File: config.mk
export PLATFORM = asap7
export DESIGN_NAME = sr_latch_bank
export DESIGN_NICKNAME = d
export VERILOG_FILES = /design/src/rtl/sr_latch_pkg.sv /design/src/rtl/sr_latch_chan.sv /design/src/rtl/sr_latch_bank.sv
export SDC_FILE = /design/constraint.sdc
export NUM_CORES = 1
export LEC_CHECK = 0
export BUFFER_PORTS_ARGS = -buffer_cell BUFx4_ASAP7_75t_R
export CORE_ASPECT_RATIO = 1.5
export CORE_MARGIN = 2
export CORE_UTILIZATION = 30
export CORNER = TC
export CTS_CLUSTER_DIAMETER = 30
export DETAILED_ROUTE_END_ITERATION = 12
export PLACE_DENSITY = 0.52
export SYNTH_ARGS = -nofsm -noshare
export SYNTH_HDL_FRONTEND = slang
export SYNTH_HIERARCHICAL = 1
export SYNTH_MINIMUM_KEEP_SIZE = 0
export SYNTH_SLANG_ARGS = --single-unit
File: constraint.sdc
# times in ps, capacitances in fF
create_clock -name clk -period 400 [get_ports clk]
set_input_delay 20 -clock clk [delete_from_list [all_inputs] [get_ports clk]]
set_output_delay 20 -clock clk [all_outputs]
set_load 10 [all_outputs]
File: src/rtl/sr_latch_pkg.sv
// ---------------------------------------------------------------------------
// sr_latch_pkg
// Shared definitions for the clocked SR latch bank on the magnetron control
// path: simultaneous-S/R response modes, per-channel state encoding, the
// decoded command set and the helper that turns raw s/r into a command.
// No ports (package).
// ---------------------------------------------------------------------------
package sr_latch_pkg;

  // Response when s and r are both high
  localparam logic [1:0] MODE_RST_DOM = 2'd0;
  localparam logic [1:0] MODE_SET_DOM = 2'd1;
  localparam logic [1:0] MODE_HOLD    = 2'd2;
  localparam logic [1:0] MODE_TOGGLE  = 2'd3;

  typedef enum logic [1:0] {
    ST_OFF  = 2'd0,
    ST_ON   = 2'd1,
    ST_LOCK = 2'd2
  } state_e;

  typedef enum logic [1:0] {
    CMD_NONE = 2'd0,
    CMD_SET  = 2'd1,
    CMD_RST  = 2'd2,
    CMD_TOG  = 2'd3
  } cmd_e;

  // Collapse one channel's s/r pair into the effective command; the
  // simultaneous case is resolved by the configured mode.
  function automatic cmd_e decode_cmd(input logic s, input logic r,
                                      input logic [1:0] mode);
    cmd_e cmd;
    cmd = CMD_NONE;
    case ({s, r})
      2'b10: cmd = CMD_SET;
      2'b01: cmd = CMD_RST;
      2'b11: begin
        case (mode)
          MODE_RST_DOM: cmd = CMD_RST;
          MODE_SET_DOM: cmd = CMD_SET;
          MODE_HOLD:    cmd = CMD_NONE;
          default:      cmd = CMD_TOG;
        endcase
      end
      default: cmd = CMD_NONE;
    endcase
    return cmd;
  endfunction

endpackage

File: src/rtl/sr_latch_chan.sv
// ---------------------------------------------------------------------------
// sr_latch_chan
// One channel of the SR latch bank: command decode, OFF/ON/LOCK state
// machine, lockout counter and conflict flag.
//
// Configuration macro: SR_LATCH_BANK_STICKY_CONFLICT_EN
//   defined   -> conflict is sticky until rst
//   undefined -> conflict is the one-cycle registered s&r
//
// Ports:
//   clk      in  system clock, rising edge
//   rst      in  synchronous active-high reset
//   s        in  set request
//   r        in  reset request
//   q        out latch state (1 = magnetron enable)
//   lockout  out high while the channel is in its post-reset lockout
//   conflict out s and r were both high (see macro above)
// ---------------------------------------------------------------------------
module sr_latch_chan
  import sr_latch_pkg::*;
#(
  parameter int BOTH_MODE      = 0,
  parameter int LOCKOUT_CYCLES = 8,
  parameter int CNT_W          = 4
) (
  input  logic clk,
  input  logic rst,
  input  logic s,
  input  logic r,
  output logic q,
  output logic lockout,
  output logic conflict
);

  // A zero-cycle lockout would give a zero-width counter; keep at least 1 bit.
  localparam int CW = (CNT_W < 1) ? 1 : CNT_W;
  localparam bit HAS_LOCK = (LOCKOUT_CYCLES > 0);
  localparam logic [1:0] MODE = 2'(BOTH_MODE);
  localparam logic [CW-1:0] LOAD =
      HAS_LOCK ? CW'(LOCKOUT_CYCLES - 1) : '0;

  state_e        state, state_nxt;
  logic [CW-1:0] cnt, cnt_nxt;
  logic          conflict_q;
  cmd_e          cmd;

  assign cmd = decode_cmd(s, r, MODE);

  always_ff @(posedge clk) begin
    if (rst) begin
      state      <= ST_OFF;
      cnt        <= '0;
      conflict_q <= 1'b0;
    end else begin
      state <= state_nxt;
      cnt   <= cnt_nxt;
`ifdef SR_LATCH_BANK_STICKY_CONFLICT_EN
      conflict_q <= conflict_q | (s & r);
`else
      conflict_q <= s & r;
`endif
    end
  end

  // Loading LOAD (= LOCKOUT_CYCLES-1) and leaving LOCK only once the counter
  // has reached zero gives exactly LOCKOUT_CYCLES cycles of lockout. SET/TOG
  // arriving during LOCK are dropped; RST restarts the window.
  always_comb begin
    state_nxt = state;
    cnt_nxt   = cnt;
    case (state)
      ST_OFF: begin
        if (cmd == CMD_SET || cmd == CMD_TOG) begin
          state_nxt = ST_ON;
        end
      end
      ST_ON: begin
        if (cmd == CMD_RST || cmd == CMD_TOG) begin
          if (HAS_LOCK) begin
            state_nxt = ST_LOCK;
            cnt_nxt   = LOAD;
          end else begin
            state_nxt = ST_OFF;
          end
        end
      end
      ST_LOCK: begin
        if (cmd == CMD_RST) begin
          cnt_nxt = LOAD;
        end else if (cnt == '0) begin
          state_nxt = ST_OFF;
        end else begin
          cnt_nxt = cnt - CW'(1);
        end
      end
      default: begin
        state_nxt = ST_OFF;
        cnt_nxt   = '0;
      end
    endcase
  end

  assign q        = (state == ST_ON);
  assign lockout  = (state == ST_LOCK);
  assign conflict = conflict_q;

endmodule

File: src/rtl/sr_latch_bank.sv
// ---------------------------------------------------------------------------
// sr_latch_bank
// Parametrised bank of clocked SR latches driving the magnetron enables.
// Each channel is an independent sr_latch_chan; this level only slices the
// buses.
//
// Configuration macro: SR_LATCH_BANK_STICKY_CONFLICT_EN (see sr_latch_chan)
//
// Ports:
//   clk      in  system clock, rising edge
//   rst      in  synchronous active-high reset
//   s        in  [CHANNELS] per-channel set request
//   r        in  [CHANNELS] per-channel reset request
//   q        out [CHANNELS] per-channel latch state
//   lockout  out [CHANNELS] channel is in post-reset lockout
//   conflict out [CHANNELS] s and r were both high
// ---------------------------------------------------------------------------
module sr_latch_bank
  import sr_latch_pkg::*;
#(
  parameter int CHANNELS       = 4,
  parameter int BOTH_MODE      = 0,
  parameter int LOCKOUT_CYCLES = 8
) (
  input  logic                clk,
  input  logic                rst,
  input  logic [CHANNELS-1:0] s,
  input  logic [CHANNELS-1:0] r,
  output logic [CHANNELS-1:0] q,
  output logic [CHANNELS-1:0] lockout,
  output logic [CHANNELS-1:0] conflict
);

  localparam int CNT_W = $clog2(LOCKOUT_CYCLES + 1);

  for (genvar i = 0; i < CHANNELS; i++) begin : g_chan
    sr_latch_chan #(
      .BOTH_MODE      (BOTH_MODE),
      .LOCKOUT_CYCLES (LOCKOUT_CYCLES),
      .CNT_W          (CNT_W)
    ) u_chan (
      .clk      (clk),
      .rst      (rst),
      .s        (s[i]),
      .r        (r[i]),
      .q        (q[i]),
      .lockout  (lockout[i]),
      .conflict (conflict[i])
    );
  end

endmodule

# After elaboration in Yosys (flattened, before gate mapping)
# Cells that the tools add are included.
# classes
mux	40
n_reduce_logical	28
add_sub_neg	4
n_eq_ne	52
bitwise_logic	8
# ops
op	count
2-to-1 mux 4 bit	12
case mux 4 bit (3 select lines)	4
== test 2 bit (second input constant)	20
2-to-1 mux 2 bit	16
== test 2 x 1 -> 1 bit (second input constant)	12
inequality test 2 bit (second input constant)	12
case mux 2 bit (3 select lines)	4
zero test 4 bit	4
case mux 2 bit (2 select lines)	4
AND reduction 4 bit	4
subtractor 4 x 1 -> 4 bit (second input constant)	4
inequality test 3 bit (second input constant)	4
AND reduction 3 bit	4
zero test 2 bit	4
logical OR 1 bit	8
inequality test 2 x 1 -> 1 bit (second input constant)	4
OR reduction 2 bit	4
AND 1 bit	4
inverter 1 bit	4
# word_totals
out_inout_bits	12
regBits	28
wordCells	144
input_bits	10

# Logic depth before layout (Yosys ltp)
# logic_depth
word_depth	7
ltp_mapped	5
mapped_depth_nobuf	4

# Modules after synthesis
# Netlist, hierarchy kept.
# by_module_without_submodules
module	seq_area_each_um2	area_per_inst_um2	cells_each	n_inst
sr_latch_chan	2.041	5.263	41	4

# Worst setup path before layout
# OpenSTA, ideal clock, no wires.
# synth_path
kind	register -> register
startpoint	register g_chan[0].u_chan.state[1]
endpoint	register g_chan[0].u_chan.cnt[2]
setup_time_ps	20.5
path_buffers	0
required_ps	379.5
t_arrival_ps	185.1
synth_period_minus_slack_ps	205.6
setup_slack_ps	194.4
path_stages_with_launch	5
path_cell_list	DFFHQNx1 INVx1 AND2x2 AO21x1 AND4x2
# synth_via
elab_chain_cells	3
# synth_rtl
element	line	text
start: declaration	sr_latch_chan.sv:42	state_e state, state_nxt;
start signal: assignment	sr_latch_chan.sv:55	state <= state_nxt;
== test 2 bit *	n/a	
named net lockout[0]	sr_latch_bank.sv:30	output logic [CHANNELS-1:0] lockout,
inequality test 3 bit (no source line)	n/a	
AND reduction 3 bit (no source line)	n/a	
end signal: assignment	sr_latch_chan.sv:56	cnt <= cnt_nxt;
end: declaration	sr_latch_chan.sv:43	logic [CW-1:0] cnt, cnt_nxt;
# The timed path passes the listed nets; every way through them passes the cells marked *.
# A chain may end at the register's enable or synchronous reset.

# Final worst setup path
# layout_path
startpoint	register g_chan[2].u_chan.state[1]
endpoint	output lockout[2]
# layout_via
elab_chain_cells	1
# layout_rtl
element	line	text
start: declaration	sr_latch_chan.sv:42	
start signal: assignment	sr_latch_chan.sv:55	
== test 2 bit	sr_latch_chan.sv:104	assign lockout = (state == ST_LOCK);
end: declaration	sr_latch_bank.sv:30	
# Every way passes these cells.

==> flow_metrics.py <==
metrics = {
    "logic_synthesis": {
        "netlist-cell-type-count": 18,
        "yosys_register_bits": 28,
        "synthesis.nets": 174,
        "synth.cells.most_frequent": "28 x DFFHQNx1_ASAP7_75t_R, 20 x INVx1_ASAP7_75t_R, 16 x AND2x2_ASAP7_75t_R, 16 x OA21x2_ASAP7_75t_R, 12 x AO21x1_ASAP7_75t_R",
        "yosysSeqAreaShare_pct": 38.8,
        "synth_area_um2": 21.1,
        "synth_top_area_share_pct": 38.8,
        "synth.most_common_cell": "DFFHQNx1_ASAP7_75t_R",
        "synth-async-reset-ratio_pct": 0,
        "post-synth-top-area-cell": "DFFHQNx1_ASAP7_75t_R",
        "syn_inst": 164,
        "syn-mean-instance-area_um2": 0.128,
        "synth_flop_cell": "DFFHQNx1_ASAP7_75t_R",
        "synth_area_leaders": "DFFHQNx1_ASAP7_75t_R 39%, OA21x2_ASAP7_75t_R 7.8%, AND2x2_ASAP7_75t_R 6.6%",
        "ys.warnings.count": 36,
    },
    "die": {
        "std_cell_rows": 37,
        "initial_utilization_pct": 31.2,
        "core_area_um2": 67.4,
        "die_width_um": 10.8,
        "num_io_pins": 22,
        "dieHeight_um": 14.3,
        "die-area_um2": 155,
    },
    "worst_setup_path": {
        "crit_slowest_cell": "DFFHQNx1_ASAP7_75t_R",
        "worst-endpoint-required_ps": 380,
        "cpLargestDelayFamily": "flip-flops",
        "critPathCaptureType": "output port",
        "timing.critical_path.fanout_max": 8,
        "crit_path_max_incr_delay_ps": 84,
        "worstPathBufferInverterCount": 2,
        "criticalPathCategory": "reg -> out",
        "timing.critical_path.from_type": "register",
        "crit_arrival_ps": 224,
        "crit_chain": "INVx1, AND2x2, BUFx4",
    },
    "cts": {
        "number_of_gates_resized_after_cts": 0,
        "clk_transition_reported_paths_ps": 48,
        "tritoncts_clock_tree": "built",
        "cts_sinks": 28,
        "cts_inserted_buffers": 3,
        "cts_max_level": 1,
        "clock_path_buffers": 2,
        "root_buffer_cell": "BUFx2_ASAP7_75t_R",
        "insertion_delay_ps": 52,
    },
    "sta": {
        "grt_setup_unrepaired": "false",
        "hold_viol": 0,
        "min_period_over_period_pct": 61.0,
        "timing.setup.tns_ps": 0,
        "timing.final.setup_violations": 0,
        "tightest_slew_ps": 62.0,
        "period_minus_slack_ps": 244,
        "clock_skew_ps": 5.11,
        "max_freq_mhz": 4100,
        "slew-limit-headroom_pct": 80.6,
        "post-route-worst-setup-slack_ps": 156,
        "drv_slew": 0,
    },
    "global_routing": {
        "first_pass_grt_wire_length_um": 697,
        "grt-ovfl-total": 0,
        "first_global_vias": 1548,
        "globalRouteTotalUtil_pct": 3.29,
        "grt_start_max_net_pins": 16,
    },
    "run_status": {
        "run_status": "finished clean",
    },
    "placement": {
        "io_buffer_count": 21,
        "dp_worst_setup_slack_ps": 196,
        "hpwl_um": 319,
        "gpl.final_weighted_congestion": 0.582,
    },
    "job": {
        "cap_violations": 0,
    },
    "detailed_routing": {
        "drt-wirelength-per-cell_um": 1.50,
        "via_count": 1561,
        "remaining_drc_errors": 0,
        "routed_via_density": 5.72,
        "drt_iter0_markers": 18,
        "postRouteWirelength_um": 409,
        "first_pass_iters": 2,
        "final_antenna_net_count": 0,
    },
    "final_layout": {
        "nNetsFinal": 210,
        "synthToLayoutAreaGrowth_pct": 25.2,
        "antenna_cells": 0,
        "share_of_post_route_cells_with_drive_strength_above_1_pct": 49.7,
    },
    "power_and_ir_drop": {
        "max-vdd-ir-drop_v": 0.00145,
        "seq_power_share_pct": 52.8,
        "cell_internal_power_dissipation_mw": 0.124,
        "switching_power_mw": 0.0510,
        "comb_power_share_pct": 26.1,
        "power.share.clock_pct": 21.1,
        "power_density_mw_per_mm2": 6640,
        "static-leakage-power_nw": 24.0,
        "netSwitchingFraction_pct": 29.1,
    },
    "min_path": {
        "holdCritPathClass": "in -> reg",
    },
}
## registers in the layout (all words and copies together), names as in the netlist
name                    flops
g_chan.u_chan/cnt          16
g_chan.u_chan/conflict      4
g_chan.u_chan/state         8
## path summary, 6_finish.rpt
path                                   to  slack, ps  cells past startpoint                       from
setup / recovery               lockout[2]        156                      3  g_chan[2].u_chan/state[1]
hold / removal    g_chan[1].u_chan/cnt[3]          7                      3                       r[1]
setup reg to reg  g_chan[1].u_chan/cnt[1]        190                      4    g_chan[1].u_chan/cnt[0]
hold reg to reg   g_chan[3].u_chan/cnt[3]         55                      1    g_chan[3].u_chan/cnt[3]
## cells by family (layout without fill, tap and decap cells)
| logic type | Yosys count | after routing | share of synthesized area, % |
|---|---|---|---|
| flip-flops | 28 | 28 | 38.8 |
| buffers and inverters | 28 | 63 | 6.93 |
| XOR/XNOR | 8 | 8 | 6.09 |
| AND/OR/NAND/NOR | 48 | 48 | 21.1 |
| AO/OA/AOI/OAI | 52 | 52 | 27.1 |
## tightest hold or removal path, cell delays in order
cell                  delay, ps
BUFx4_ASAP7_75t_R            25
OR3x1_ASAP7_75t_R            18
AOI211x1_ASAP7_75t_R         15
## routing by layer
metal / wire [um] / up-vias / global-route usage (%) / part of all wire [%]
M7: 0 / - / 0 / 0
M6: 0 / 0 / 0 / 0
M5: 14 / 0 / 1.18 / 3.4
M4: 25 / 20 / 1.01 / 6.1
M3: 219 / 85 / 7.14 / 54
M2: 150 / 815 / 6.55 / 37
M1: - / 641 / - / -
## power groups by stage
stage / Combinational (mW) / Clock, mW / Sequential (mW)
CTS: 0.0457 / 0.0390 / 0.0924
detailed placement: 0.0434 / 0 / 0.0963
floorplan: 0.0363 / 0 / 0.0955
finish: 0.0457 / 0.0370 / 0.0924
global route: 0.0475 / 0.0413 / 0.0929
global placement: 0.0430 / 0 / 0.0962
## layout make-up
class | instances | area [um2]
timing repair buffer | 35 | 3.16
multi-input combinational | 108 | 11.4
sequential | 28 | 8.16
tap | 74 | 2.16
inverter | 24 | 1.11
clock buffer | 4 | 0.335
fill | 340 | 41.1
## what timing repair did
item | in CTS | in global routing
setup endpoints to repair | 0 | 0
setup buffers | 0 | 0
hold endpoints to repair | 12 | 0
hold buffers | 14 | 0
## stage by stage
step / total power, mW / hold slack, ps / instance area [um2] / utilization (%) / instances
after floorplan: 0.132 / 15.7 / 21.1 / - / 164
after global placement: 0.139 / 48.5 / 25.0 / 37.1 / 255
after detailed placement: 0.140 / 48.3 / 25.0 / 37.1 / 255
after CTS: 0.177 / 2.92 / 26.4 / 39.1 / 273
after global routing: 0.182 / 2.31 / 26.4 / 39.1 / 273
final: 0.175 / 6.84 / 26.4 / 39.1 / 273
## layout by cell type, fill, tap and decap left out, types with 8 or more instances in the layout
cell type,netlist,routed
DFFHQNx1_ASAP7_75t_R,28,28
BUFx4_ASAP7_75t_R,0,21
INVx1_ASAP7_75t_R,20,20
BUFx2_ASAP7_75t_R,0,17
AND2x2_ASAP7_75t_R,16,16
OA21x2_ASAP7_75t_R,16,16
AO21x1_ASAP7_75t_R,12,12
AND3x1_ASAP7_75t_R,8,8
OR3x1_ASAP7_75t_R,8,8
OAI21x1_ASAP7_75t_R,8,8
OA211x2_ASAP7_75t_R,8,8
XNOR2x2_ASAP7_75t_R,8,8
Power figures use the tool's default switching activity.
